### src/rtl/regfile_sb_if.sv
// Decode/writeback-side bus of the regfile_sb register file: write, clear, reserve and read ports.
interface regfile_sb_if #(
    parameter int unsigned DATA_W = 16,
    parameter int unsigned ADDR_W = 3
) ();
    logic              clr_en;
    logic [ADDR_W-1:0] clr_addr;
    logic              wr_en;
    logic [ADDR_W-1:0] wr_addr;
    logic [DATA_W-1:0] wr_data;
    logic              rsv_en;
    logic [ADDR_W-1:0] rsv_addr;
    logic              rd_stall;
    logic [ADDR_W-1:0] rd_addr_a;
    logic [ADDR_W-1:0] rd_addr_b;
    logic [DATA_W-1:0] rd_data_a;
    logic [DATA_W-1:0] rd_data_b;
    logic              rd_busy_a;
    logic              rd_busy_b;

    modport master (
        output clr_en, clr_addr, wr_en, wr_addr, wr_data, rsv_en, rsv_addr,
        output rd_stall, rd_addr_a, rd_addr_b,
        input  rd_data_a, rd_data_b, rd_busy_a, rd_busy_b
    );

    modport slave (
        input  clr_en, clr_addr, wr_en, wr_addr, wr_data, rsv_en, rsv_addr,
        input  rd_stall, rd_addr_a, rd_addr_b,
        output rd_data_a, rd_data_b, rd_busy_a, rd_busy_b
    );
endinterface

### src/rtl/regfile_sb.sv
// Register file with one write port, two registered read ports and a per-register busy scoreboard.
// Define REGFILE_BYPASS_EN to make reads see same-cycle writes and clears.
module regfile_sb #(
    parameter int unsigned DATA_W   = 16,
    parameter int unsigned ADDR_W   = 3,
    parameter int unsigned ZERO_REG = 0
) (
    input logic          clk,
    input logic          rstAll,
    regfile_sb_if.slave  bus
);
    localparam int unsigned DEPTH = 2 ** ADDR_W;

    logic [DATA_W-1:0] mem_q [DEPTH];
    logic [DATA_W-1:0] mem_d [DEPTH];
    logic [DEPTH-1:0]  busy_q;
    logic [DEPTH-1:0]  busy_d;

    logic [ADDR_W-1:0] rd_addr   [2];
    logic [DATA_W-1:0] rd_data_d [2];
    logic [DATA_W-1:0] rd_data_q [2];
    logic [1:0]        rd_busy_d;
    logic [1:0]        rd_busy_q;

    assign rd_addr[0] = bus.rd_addr_a;
    assign rd_addr[1] = bus.rd_addr_b;

    always_comb begin
        for (int i = 0; i < DEPTH; i++) begin
            mem_d[i]  = mem_q[i];
            busy_d[i] = busy_q[i];
            if (bus.clr_en && bus.clr_addr == ADDR_W'(i)) begin
                mem_d[i]  = '0;
                busy_d[i] = 1'b0;
            end else begin
                if (bus.wr_en && bus.wr_addr == ADDR_W'(i)) begin
                    mem_d[i] = bus.wr_data;
                end
                // A reserve alongside a write keeps the bit set: the newer producer wins.
                if (bus.rsv_en && bus.rsv_addr == ADDR_W'(i)) begin
                    busy_d[i] = 1'b1;
                end else if (bus.wr_en && bus.wr_addr == ADDR_W'(i)) begin
                    busy_d[i] = 1'b0;
                end
            end
            if (ZERO_REG != 0 && i == 0) begin
                mem_d[i]  = '0;
                busy_d[i] = 1'b0;
            end
        end
    end

    always_comb begin
        for (int p = 0; p < 2; p++) begin
            rd_data_d[p] = mem_q[rd_addr[p]];
            rd_busy_d[p] = busy_q[rd_addr[p]];
`ifdef REGFILE_BYPASS_EN
            if (bus.clr_en && bus.clr_addr == rd_addr[p]) begin
                rd_data_d[p] = '0;
                rd_busy_d[p] = 1'b0;
            end else if (bus.wr_en && bus.wr_addr == rd_addr[p]) begin
                rd_data_d[p] = bus.wr_data;
                rd_busy_d[p] = bus.rsv_en && (bus.rsv_addr == rd_addr[p]);
            end
`endif
            if (ZERO_REG != 0 && rd_addr[p] == '0) begin
                rd_data_d[p] = '0;
                rd_busy_d[p] = 1'b0;
            end
        end
    end

    always_ff @(posedge clk or posedge rstAll) begin
        if (rstAll) begin
            for (int i = 0; i < DEPTH; i++) begin
                mem_q[i] <= '0;
            end
            busy_q       <= '0;
            rd_data_q[0] <= '0;
            rd_data_q[1] <= '0;
            rd_busy_q    <= '0;
        end else begin
            for (int i = 0; i < DEPTH; i++) begin
                mem_q[i] <= mem_d[i];
            end
            busy_q <= busy_d;
            if (!bus.rd_stall) begin
                rd_data_q[0] <= rd_data_d[0];
                rd_data_q[1] <= rd_data_d[1];
                rd_busy_q    <= rd_busy_d;
            end
        end
    end

    assign bus.rd_data_a = rd_data_q[0];
    assign bus.rd_data_b = rd_data_q[1];
    assign bus.rd_busy_a = rd_busy_q[0];
    assign bus.rd_busy_b = rd_busy_q[1];
endmodule

### src/flat_wrapper.sv
// flat-port wrapper written by rule: the top's interface ports become plain ports
module regfile_sb_flat 
#(
    parameter int unsigned DATA_W   = 16,
    parameter int unsigned ADDR_W   = 3,
    parameter int unsigned ZERO_REG = 0
)
  (clk, rstAll, bus_clr_en, bus_clr_addr, bus_wr_en, bus_wr_addr, bus_wr_data, bus_rsv_en, bus_rsv_addr, bus_rd_stall, bus_rd_addr_a, bus_rd_addr_b, bus_rd_data_a, bus_rd_data_b, bus_rd_busy_a, bus_rd_busy_b);
  regfile_sb_if #(.DATA_W(DATA_W), .ADDR_W(ADDR_W)) bus_i ();
  input logic clk;
  input logic rstAll;
  input wire logic [$bits(bus_i.clr_en)-1:0] bus_clr_en;
  input wire logic [$bits(bus_i.clr_addr)-1:0] bus_clr_addr;
  input wire logic [$bits(bus_i.wr_en)-1:0] bus_wr_en;
  input wire logic [$bits(bus_i.wr_addr)-1:0] bus_wr_addr;
  input wire logic [$bits(bus_i.wr_data)-1:0] bus_wr_data;
  input wire logic [$bits(bus_i.rsv_en)-1:0] bus_rsv_en;
  input wire logic [$bits(bus_i.rsv_addr)-1:0] bus_rsv_addr;
  input wire logic [$bits(bus_i.rd_stall)-1:0] bus_rd_stall;
  input wire logic [$bits(bus_i.rd_addr_a)-1:0] bus_rd_addr_a;
  input wire logic [$bits(bus_i.rd_addr_b)-1:0] bus_rd_addr_b;
  output wire logic [$bits(bus_i.rd_data_a)-1:0] bus_rd_data_a;
  output wire logic [$bits(bus_i.rd_data_b)-1:0] bus_rd_data_b;
  output wire logic [$bits(bus_i.rd_busy_a)-1:0] bus_rd_busy_a;
  output wire logic [$bits(bus_i.rd_busy_b)-1:0] bus_rd_busy_b;
  assign bus_i.clr_en = bus_clr_en;
  assign bus_i.clr_addr = bus_clr_addr;
  assign bus_i.wr_en = bus_wr_en;
  assign bus_i.wr_addr = bus_wr_addr;
  assign bus_i.wr_data = bus_wr_data;
  assign bus_i.rsv_en = bus_rsv_en;
  assign bus_i.rsv_addr = bus_rsv_addr;
  assign bus_i.rd_stall = bus_rd_stall;
  assign bus_i.rd_addr_a = bus_rd_addr_a;
  assign bus_i.rd_addr_b = bus_rd_addr_b;
  assign bus_rd_data_a = bus_i.rd_data_a;
  assign bus_rd_data_b = bus_i.rd_data_b;
  assign bus_rd_busy_a = bus_i.rd_busy_a;
  assign bus_rd_busy_b = bus_i.rd_busy_b;
  regfile_sb #(.DATA_W(DATA_W), .ADDR_W(ADDR_W), .ZERO_REG(ZERO_REG)) u_core (.clk(clk), .rstAll(rstAll), .bus(bus_i));
endmodule
### config.mk
export PLATFORM = asap7
export DESIGN_NAME = regfile_sb_flat
export DESIGN_NICKNAME = d
export VERILOG_FILES = /design/src/rtl/regfile_sb_if.sv /design/src/rtl/regfile_sb.sv /design/src/flat_wrapper.sv
export SDC_FILE = /design/constraint.sdc
export NUM_CORES = 1
export LEC_CHECK = 0
export ABC_AREA = 1
export BUFFER_PORTS_ARGS = -buffer_cell BUFx4_ASAP7_75t_R
export CORE_ASPECT_RATIO = 1.4
export CORE_MARGIN = 0.75
export CORE_UTILIZATION = 63
export CORNER = BC
export CTS_BUF_LIST = BUFx4_ASAP7_75t_R
export CTS_CLUSTER_DIAMETER = 5
export DETAILED_ROUTE_END_ITERATION = 10
export PLACE_DENSITY_LB_ADDON = 0.15
export SYNTH_ARGS = -nofsm -noshare
export SYNTH_HDL_FRONTEND = slang
export SYNTH_SLANG_ARGS = --single-unit
### constraint.sdc
# times in ps, capacitances in fF
create_clock -name clk -period 520 [get_ports clk]
set_input_delay 130 -clock clk [delete_from_list [all_inputs] [get_ports clk]]
set_output_delay 130 -clock clk [all_outputs]
set_load 10 [all_outputs]
# Word-level counts from Yosys, hierarchy flattened

Index checks and enable logic that the tools add are counted.

Order comparisons: 4
Equal/unequal tests: 21
Mux-type cells: 50
Bitwise gates (word level): 2
Reduce and logical (&&, ||, !) cells: 43

Operators by type and width:

| kind                                                        | count |
|---|---|
| two-way mux 16 bit                                          | 20 |
| binary-select mux 16 bit (select 3 bit)                     | 2 |
| == test 3 bit (second input constant)                       | 12 |
| two-way mux 1 bit                                           | 26 |
| logical AND 1 bit                                           | 24 |
| nonzero test 3 bit                                          | 8 |
| == test 3 x 2 -> 1 bit (second input constant)              | 6 |
| nonzero test 2 bit                                          | 8 |
| == test 3 x 1 -> 1 bit (second input constant)              | 3 |
| zero test 3 bit                                             | 3 |
| greater-or-equal comparator 4 bit (second input constant)   | 2 |
| less-than comparator 3 x 4 -> 1 bit (second input constant) | 2 |
| inverter 3 -> 4 bit                                         | 2 |
| binary-select mux 1 bit (select 3 bit)                      | 2 |

Register bits: 170
Input port bits: 37

# Logic depth before layout (Yosys ltp)

Gate-level depths: netlist of the first run.

Word-level depth: 5
Mapped depth: 7
Mapped depth without buffers: 6

# Worst setup path before layout of the first run

Ideal clock, no wire load.

Path kind: input to register
From: input bus_rd_addr_b[1]
To: register u_core.rd_data_q, in the netlist u_core.bus.rd_data_b[10]
Setup time: 15.1 ps
Arrival time: 231.7 ps
Setup slack: 273.3 ps
Stages on the path: 7
Path through: BUFx3 -> INVx2 -> BUFx3 -> OAI21x1 -> OAI21x1 -> NOR2x1 -> OAI21x1

Cells in the longest elaborated chain, start to end: 4

Ends and longest elaborated chain:

| element                                                | line               | source |
|---|---|---|
| start, declared                                        | flat_wrapper.sv:21 | `input wire logic [$bits(bus_i.rd_addr_b)-1:0] bus_rd_addr_b;` |
| inverter 3 -> 4 bit (not written as such)              | regfile_sb.sv:55   | `rd_data_d[p] = mem_q[rd_addr[p]];` |
| binary-select mux 16 bit (select 3 bit)                | regfile_sb.sv:55   |  |
| two-way mux 16 bit (not written as such) (2 in series) | regfile_sb.sv:55   |  |
| end, declared                                          | regfile_sb.sv:21   | `logic [DATA_W-1:0] rd_data_q [2];` |

Every way passes these cells. The select of a mux whose other input is x is not followed.
A chain may end at the register's enable or synchronous reset.

# Worst setup path after layout of the first run

From: input bus_rd_addr_b[1]
To: register u_core.rd_data_q, in the netlist u_core.bus.rd_data_b[5]

The elaborated chain is that of the path after synthesis.

==> results of run 1 <==
[worst max path at each step]
stage / startpoint / end / slack (ps) / depth (start not counted)
floorplan: rstAll / u_core.bus.rd_data_a[0] / 70 / 1
global placement: bus_rd_addr_a[1] / u_core.bus.rd_data_a[11] / 181 / 7
detailed placement: bus_rd_addr_a[1] / u_core.bus.rd_data_a[11] / 179 / 7
CTS: bus_rd_addr_a[1] / u_core.bus.rd_data_a[11] / 240 / 7
global route: bus_rd_addr_b[1] / u_core.bus.rd_data_b[7] / 228 / 7
finish: bus_rd_addr_b[1] / u_core.bus.rd_data_b[5] / 230 / 7
[layout by cell type, fill, tap and decap left out]
master	count
OAI21x1	239
DFFASRHQNx1	170
TIEHIx1	170
NAND2x1	138
NOR2x1	137
INVx1	136
AND2x2	109
BUFx4	90
OAI22x1	65
OA21x2	36
AOI211x1	34
AOI21x1	34
INVx2	19
NAND2x2	17
AND3x1	7
OR2x2	7
BUFx6f	6
INVx3	5
INVx4	5
OR4x1	4
BUFx3	4
NOR2x2	1
OR4x2	1
INVx5	1
[per-stage QoR]
step | cells | setup WS (ps) | instance area [um2] | total power [mW] | utilization, %
after floorplan | 1399 | 70.2 | 175 | 0.986 | -
after global placement | 1545 | 181 | 180 | 1.07 | 68.6
after detailed placement | 1545 | 179 | 180 | 1.07 | 68.6
after CTS | 1577 | 240 | 183 | 1.35 | 69.7
after global routing | 1577 | 228 | 183 | 1.39 | 69.7
final | 1577 | 230 | 183 | 1.35 | 69.7
[Yosys cell counts]
cell | number | area share (%)
OAI21x1 | 239 | 17
DFFASRHQNx1 | 170 | 39
INVx1 | 138 | 3.6
NAND2x1 | 138 | 7.2
NOR2x1 | 137 | 7.2
AND2x2 | 109 | 5.7
OAI22x1 | 65 | 5.7
BUFx2 | 43 | 1.9
OA21x2 | 36 | 2.2
AOI211x1 | 34 | 3.6
AOI21x1 | 34 | 2.4
BUFx3 | 20 | 1.0
NAND2x2 | 17 | 1.5
INVx2 | 15 | 0.52
AND3x1 | 7 | 0.37
BUFx6f | 7 | 0.61
OR2x2 | 7 | 0.37
OR4x1 | 4 | 0.24
BUFx4f | 3 | 0.21
BUFx12f | 2 | 0.31
BUFx4 | 1 | 0.061
INVx3 | 1 | 0.044
NOR2x2 | 1 | 0.087
OR4x2 | 1 | 0.070
TIEHIx1 | 1 | 0.026
[layout make-up]
cell class / count / area, um2 / area share, %
Multi-Input combinational cell: 829 / 88.9 / 48.5
Sequential cell: 170 / 64.4 / 35.2
Clock inverter: 12 / 0.933 / 0.509
Tie cell: 170 / 7.44 / 4.06
Inverter: 154 / 7.03 / 3.83
Tap cell: 142 / 4.14 / 2.26
Timing Repair Buffer: 80 / 8.37 / 4.57
Clock buffer: 20 / 2.04 / 1.11
[critical path, delay by kind of cell]
family                 cells  cell delay [ps]
AO/OA/AOI/OAI              3               39
buffers and inverters      3              130
AND/OR/NAND/NOR            1               13
[cells by family (layout without fill, tap and decap cells)]
| logic type | count (synthesis) | after routing | synth area share [%] |
|---|---|---|---|
| other | 1 | 170 | 0.0262 |
| DFF | 170 | 170 | 38.5 |
| buffers and inverters | 230 | 266 | 8.29 |
| AOI/OAI and AO/OA | 408 | 408 | 30.5 |
| and+or+nand+nor | 421 | 421 | 22.7 |
[sequential cells by signal, indices dropped and copies added (netlist names)]
name	flops
u_core.rd_busy_q	2
u_core.bus.rd_data_b	16
u_core.mem_q	128
u_core.busy_q	8
u_core.bus.rd_data_a	16
[layer usage]
metal	global-route usage (%)	part of all wire (%)	routed length, um	vias to the layer above
M4	1.94	11	422	96
M6	0	0	0	0
M5	3.62	2.3	92	0
M2	34.8	31	1220	6769
M1	-	-	-	4208
M3	35.5	56	2230	870
M7	0	0	0	-
[power by group through the flow]
stage | Clock [mW] | Sequential, mW | Combinational [mW]
2_1_floorplan | 0 | 0.560 | 0.426
5_1_grt | 0.300 | 0.560 | 0.526
3_3_place_gp | 0 | 0.565 | 0.500
3_5_place_dp | 0 | 0.567 | 0.504
6_report | 0.286 | 0.556 | 0.507
4_1_cts | 0.285 | 0.555 | 0.505
==> impl_metrics.toml, run 1 <==
[clocking]
numClockSinks = 170
post_cts_resized = 0
h-tree-depth = 4
cts_hold_buf = 0
clkSlewWorstSetupHoldPaths_ps = 20
cts_tree = "built"
cts.path.max_buffers = 2
cts-root-buf = "BUFx4"
clock_latency_ps = 60
cts_inserted_buffers = 17
cts_setup_buffers = 0

[pwr]
p_int_mw = 0.782
p_clk_share_pct = 21.2
p_sw_share_pct = 42.0
ir_worst_vdd_mv = 2.15
pwr-share-comb_pct = 37.6
p_leak_nw = 81.9
p_per_area_mw_per_mm2 = 7360
p_sw_mw = 0.567
seqPwrFrac_pct = 41.2

[routing]
dr.pass1.iters = 4
route.detailed.drc = 0
antenna_left = 0
vias_per_cell = 7.57
vias = 11900
wl_per_cell_um = 2.51
routed_wl_um = 3960
drt_iter0_markers = 246

[floorplan]
dieArea_um2 = 317
coreArea_um2 = 263
die_w_um = 15.3
initial_core_util_pct = 63.6
die_h_um = 20.8
ios = 71
rows = 71

[global_route]
grt_usage_pct = 15.7
overflow = 0
grt_max_degree = 84
grt_pass1_wl_um = 6020
grt_pass1_vias = 10800

[cells_and_area]
antenna-diode-count = 0
nets = 1459
area.growth.synth_to_final_pct = 9.59
drive_gt1_share_pct = 21.0
fillers = 1504

[timing]
maxSlewHeadroom_pct = 28.8
rsz0062_at_grt = "false"
fmax_mhz = 3450
slew_violations = 0
hold_ws_ps = 37.8
finClkSkew_ps = 4.45
min_period_over_period_pct = 55.7
tns_ps = 0
worstMarginPinSlew_ps = 228
finalHoldViolCount = 0
setup_viol = 0
period_minus_slack_ps = 290

[placement]
numPortBuffers = 70
globalplace.congestion = 0.573
dp_hpwl_um = 2680

[critical_path]
rrSetupSlack_ps = 391
reg2reg_depth = 5
cp_data_arrival_time_ps = 332
slowest_delay_ps = 60
critPathLaunchType = "input port"
critPathMostFrequentCell = "OAI21x1"
critPathRequiredTime_ps = 562
path_max_fanout = 36
cpMaxStageDelayCell = "INVx2"
reg2reg_to = "u_core.bus.rd_data_b[8]"
path_cells = "BUFx4, INVx2, BUFx6f, OAI21x1, OAI21x1, NOR2x1, OAI21x1"
r2r-start = "u_core.mem_q[24]"
critPathKind = "in -> reg"
crit_path_end_kind = "flop"

[worst_hold_path]
hold_end = "u_core.mem_q[10]"
worstHoldPathCells = 1
hold_class = "reg -> reg"
holdCritStartpoint = "u_core.mem_q[10]"

[yosys]
ys_types = 25
ys_ff_latch = 170
synth_warnings = 1
syn_area_um2 = 167
yosysSeqAreaShare_pct = 38.5
netlist_instances = 1230
syn_area_per_cell_um2 = 0.136

[run]
maxCapViolations = 0

[status]
status = "complete, no violations"
(Power assumes the default switching activity.)
==> inputs of run 2 (changes only) <==
Clock period 520 ps to 276 ps, I/O delays scaled along.
==> run 2 against run 1 <==
Clock skew shrank 0.34 ps. Critical path depth shrank 5. Clock power grew 81%. Via count grew 0.28%. Sequential share of layout area shrank 0.49 points. Non-clock buffer count grew 23. Wire length grew 2.3%. Flip-flop and latch count is the same. Highest routed layer unchanged.
==> impl_metrics.toml, run 2 (synthesis gave the netlist of run 1 again) <==
[global_route]
m2_usage_pct = 33.2
top_usage_layer = "M3"
grt_pass1_vias = 11000
grt_use_m3_pct = 37.3
grt_usage_pct = 15.9
grt_max_degree = 53
grt_use_m4_pct = 2.57
grt_pass1_wl_um = 6120
overflow = 0

[clocking]
cts_tree = "built"
post_cts_resized = 0
cts-root-buf = "BUFx4"
cts_hold_buf = 0
numClockSinks = 170
cts.path.max_buffers = 2
h-tree-depth = 4
cts_setup_buffers = 0
clock_latency_ps = 59
cts_inserted_buffers = 17
clkSlewWorstSetupHoldPaths_ps = 20

[timing]
min_period_over_period_pct = 78.8
setup_viol = 0
maxSlewHeadroom_pct = 59.0
worstMarginPinSlew_ps = 131
finClkSkew_ps = 4.11
finalHoldViolCount = 0
period_minus_slack_ps = 217
tns_ps = 0
setup_slack_ps = 58.6
fmax_mhz = 4600
slew_violations = 0
rsz0062_at_grt = "false"

[cells_and_area]
layout.area.seq_um2 = 64.4
fillers = 1455
antenna-diode-count = 0
final_common_cell = "OAI21x1"
area.growth.synth_to_final_pct = 11.1
multi_input_area_um2 = 88.9
mostFrequentLayoutCells = "OAI21x1 (239), DFFASRHQNx1 (170), TIEHIx1 (170)"
nets = 1482
top_register = "u_core.mem_q"
drive_gt1_share_pct = 22.2
largest_register_ffs = 128
final_cells = 1599

[critical_path]
critPathRequiredTime_ps = 207
critPathLaunchType = "flop"
crit_path_end_kind = "primary output"
critPathKind = "reg -> out"
cp_data_arrival_time_ps = 148
path_max_fanout = 2

[pwr]
p_leak_nw = 84.9
ir_worst_vdd_mv = 4.10
p_per_area_mw_per_mm2 = 13600

[routing]
antenna_left = 0
drt_iter0_markers = 181
routed_wl_um = 4050
vias = 12000
wl_m3_um = 2330
vias_per_cell = 7.49
dr.pass1.iters = 4
wl_per_cell_um = 2.53
route.detailed.drc = 0
m4_length_um = 438
wl_m2_um = 1180

[worst_hold_path]
hold_class = "in -> async"

[floorplan]
die_h_um = 20.8
die_w_um = 15.3
dieArea_um2 = 317
ios = 71
coreArea_um2 = 263
rows = 71
initial_core_util_pct = 63.6

[run]
maxCapViolations = 0

[placement]
globalplace.congestion = 0.607
dp_hpwl_um = 2890
numPortBuffers = 70
place_inst = 1568
pre_cts_ws_ps = 53.2

[status]
status = "complete, no violations"
[run 2: cell type report]
cell class	count	share of cell area, %
clock buffers	18	0.988
clock inverters	13	0.518
inverters	154	3.78
multi-input cells	829	47.8
flip-flops and latches	170	34.7
well taps	142	2.23
tie cells	170	4.00
repair buffers	103	5.99
[run 2: critical path: stages, from the launching register on]
cell	delay, ps
DFFASRHQNx1	42
INVx1	17
BUFx4	30
[run 2: power by group]
part | switching [mW] | leakage (nW) | internal (mW) | total, mW
Clock | 0.340 | 2.02 | 0.179 | 0.519
Sequential | 0.135 | 18.8 | 0.917 | 1.05
Combinational | 0.596 | 64.0 | 0.367 | 0.963
[run 2: metrics by stage]
stage                     area [um2]  hold WS [ps]  power (mW)  util (%)
after floorplan                  175          36.4        1.85         -
after detailed placement         183          37.8        2.03      69.6
after global routing             186          22.7        2.60      70.7
final                            186          27.4        2.53      70.7
after CTS                        186          26.1        2.53      70.7
after global placement           183          37.3        2.02      69.6
[run 2: routing by layer]
metal	up-vias	share of wire (%)
M1	4253	-
M2	6828	29
M3	805	57
M4	90	11
M5	0	2.7
M6	0	0
M7	-	0
[run 2: worst paths after layout]
check	slack, ps	to	cells after the start	start
setup / recovery	59	bus_rd_busy_b	2	u_core.rd_busy_q[1]
hold / removal	27	u_core.mem_q[18]	2	rstAll
setup reg to reg	145	u_core.bus.rd_data_b[6]	5	u_core.mem_q[118]
hold reg to reg	38	u_core.mem_q[13]	1	u_core.mem_q[13]
max in group asynchronous	150	u_core.mem_q[96]	3	rstAll
min in group clk	37	u_core.mem_q[2]	3	bus_wr_data[2]
==> inputs of run 3 (changes only) <==
Clock period 276 ps to 220 ps, I/O delays scaled along.
==> run 3 against run 2 <==
Core utilization up 0.83 points. Final cell count up 1.4%. Cell area up 1.2%. Non-clock buffer count up 22. Combinational power up 27%. Hold slack worse by 16 ps. Via count up 0.43%. Register-to-register slack worse by 57 ps. Total power up 26%. Sequential power up 26%. Setup slack worse by 38 ps. Die area unchanged. Largest power group unchanged.
==> impl_metrics.toml, run 3 (synthesis gave the netlist of run 1 again) <==
[status]
status = "complete, no violations"

[floorplan]
ios = 71
rows = 71
coreArea_um2 = 263
dieArea_um2 = 317
die_w_um = 15.3
die_h_um = 20.8
initial_core_util_pct = 63.6

[clocking]
cts_inserted_buffers = 17
cts_hold_buf = 0
cts.path.max_buffers = 2
cts-root-buf = "BUFx4"
clock_latency_ps = 59
cts_setup_buffers = 0
cts_tree = "built"
h-tree-depth = 4
post_cts_resized = 0
clkSlewWorstSetupHoldPaths_ps = 21
numClockSinks = 170

[critical_path]
rrSetupSlack_ps = 88
r2r-start = "u_core.mem_q[114]"
slowest_delay_ps = 41
critPathLaunchType = "flop"
cpMaxStageDelayCell = "DFFASRHQNx1"
cp_data_arrival_time_ps = 145
critPathRequiredTime_ps = 165
path_cells = "INVx1, BUFx4"
crit_path_end_kind = "primary output"
path_max_fanout = 2
reg2reg_to = "u_core.bus.rd_data_b[2]"
reg2reg_depth = 5
critPathKind = "reg -> out"
cp-endpoint = "bus_rd_busy_b"
cp-startpoint = "u_core.rd_busy_q[1]"

[cells_and_area]
multi_input_area_um2 = 88.9
area.growth.synth_to_final_pct = 12.4
mostFrequentLayoutCells = "OAI21x1 (239), DFFASRHQNx1 (170), TIEHIx1 (170)"
drive_gt1_share_pct = 23.3
final_common_cell = "OAI21x1"
layout.area.seq_um2 = 64.4
antenna-diode-count = 0
largest_register_ffs = 128
nets = 1504
fillers = 1462
top_register = "u_core.mem_q"

[routing]
dr.pass1.iters = 4
wl_m2_um = 1200
m4_length_um = 390
wl_per_cell_um = 2.49
wl_m3_um = 2310
route.detailed.drc = 0
vias_per_cell = 7.42
vias = 12000
drt_iter0_markers = 236
antenna_left = 0
routed_wl_um = 4030

[timing]
worstMarginPinSlew_ps = 110
setup_viol = 0
tns_ps = 0
finalHoldViolCount = 0
fmax_mhz = 5000
finClkSkew_ps = 3.96
min_period_over_period_pct = 90.8
slew_violations = 0
maxSlewHeadroom_pct = 65.6
period_minus_slack_ps = 200
rsz0062_at_grt = "false"

[worst_hold_path]
hold_class = "in -> async"

[pwr]
p_per_area_mw_per_mm2 = 16900
power_mw = 3.18
p_leak_nw = 87.3
ir_worst_vdd_mv = 5.42

[global_route]
grt_usage_pct = 16.1
grt_pass1_wl_um = 6170
overflow = 0
grt_max_degree = 55
grt_pass1_vias = 11100

[run]
maxCapViolations = 0

[placement]
numPortBuffers = 70
dp_hpwl_um = 3000
globalplace.congestion = 0.617
-- run 3: cell count changes in the layout (fill, tap and decap cells not counted), sizes merged --
| cell | before | now |
|---|---|---|
| INV | 167 | 166 |
| BUF | 121 | 144 |
-- run 3: worst min-delay path by stage --
stage,from,end,cells after the start
floorplan,u_core.mem_q[0],u_core.mem_q[0],1
global placement,u_core.mem_q[12],u_core.mem_q[12],1
detailed placement,u_core.mem_q[1],u_core.mem_q[1],1
CTS,rstAll,u_core.mem_q[47],2
global route,rstAll,u_core.mem_q[47],2
finish,rstAll,u_core.mem_q[47],2
-- run 3: routing by layer --
layer	vias up	track usage [%]	share of wire, %
M7	-	0	0
M6	0	0	0
M5	0	4.28	3.2
M4	98	2.80	9.7
M3	812	37.0	57
M2	6821	33.6	30
M1	4297	-	-
-- run 3: stage by stage --
stage / hold slack [ps] / instance area (um2) / std cells / util, % / worst slack, ps
after floorplan: 36.4 / 175 / 1399 / - / 9.97
after global placement: 37.2 / 185 / 1590 / 70.5 / 21.3
after detailed placement: 37.7 / 185 / 1590 / 70.5 / 20.7
after CTS: 10.5 / 188 / 1621 / 71.5 / 16.5
after global routing: 8.25 / 188 / 1621 / 71.5 / 13.2
final: 11.1 / 188 / 1621 / 71.5 / 20.2
-- run 3: area by class of cell --
class                           count  area share, %
Multi-Input combinational cell    829           47.3
Sequential cell                   170           34.3
Timing Repair Buffer              125           7.13
Tie cell                          170           3.95
Inverter                          154           3.74
Tap cell                          142           2.20
Clock buffer                       19           1.03
Clock inverter                     12          0.403
-- run 3: critical path, delay by kind of cell, from the launching register on --
family                 cells  cell delay [ps]
flip-flops                 1               41
buffers and inverters      2               44
-- run 3: power by group --
part,switching (mW),internal [mW]
Combinational,0.754,0.467
Clock,0.413,0.226
Sequential,0.169,1.15
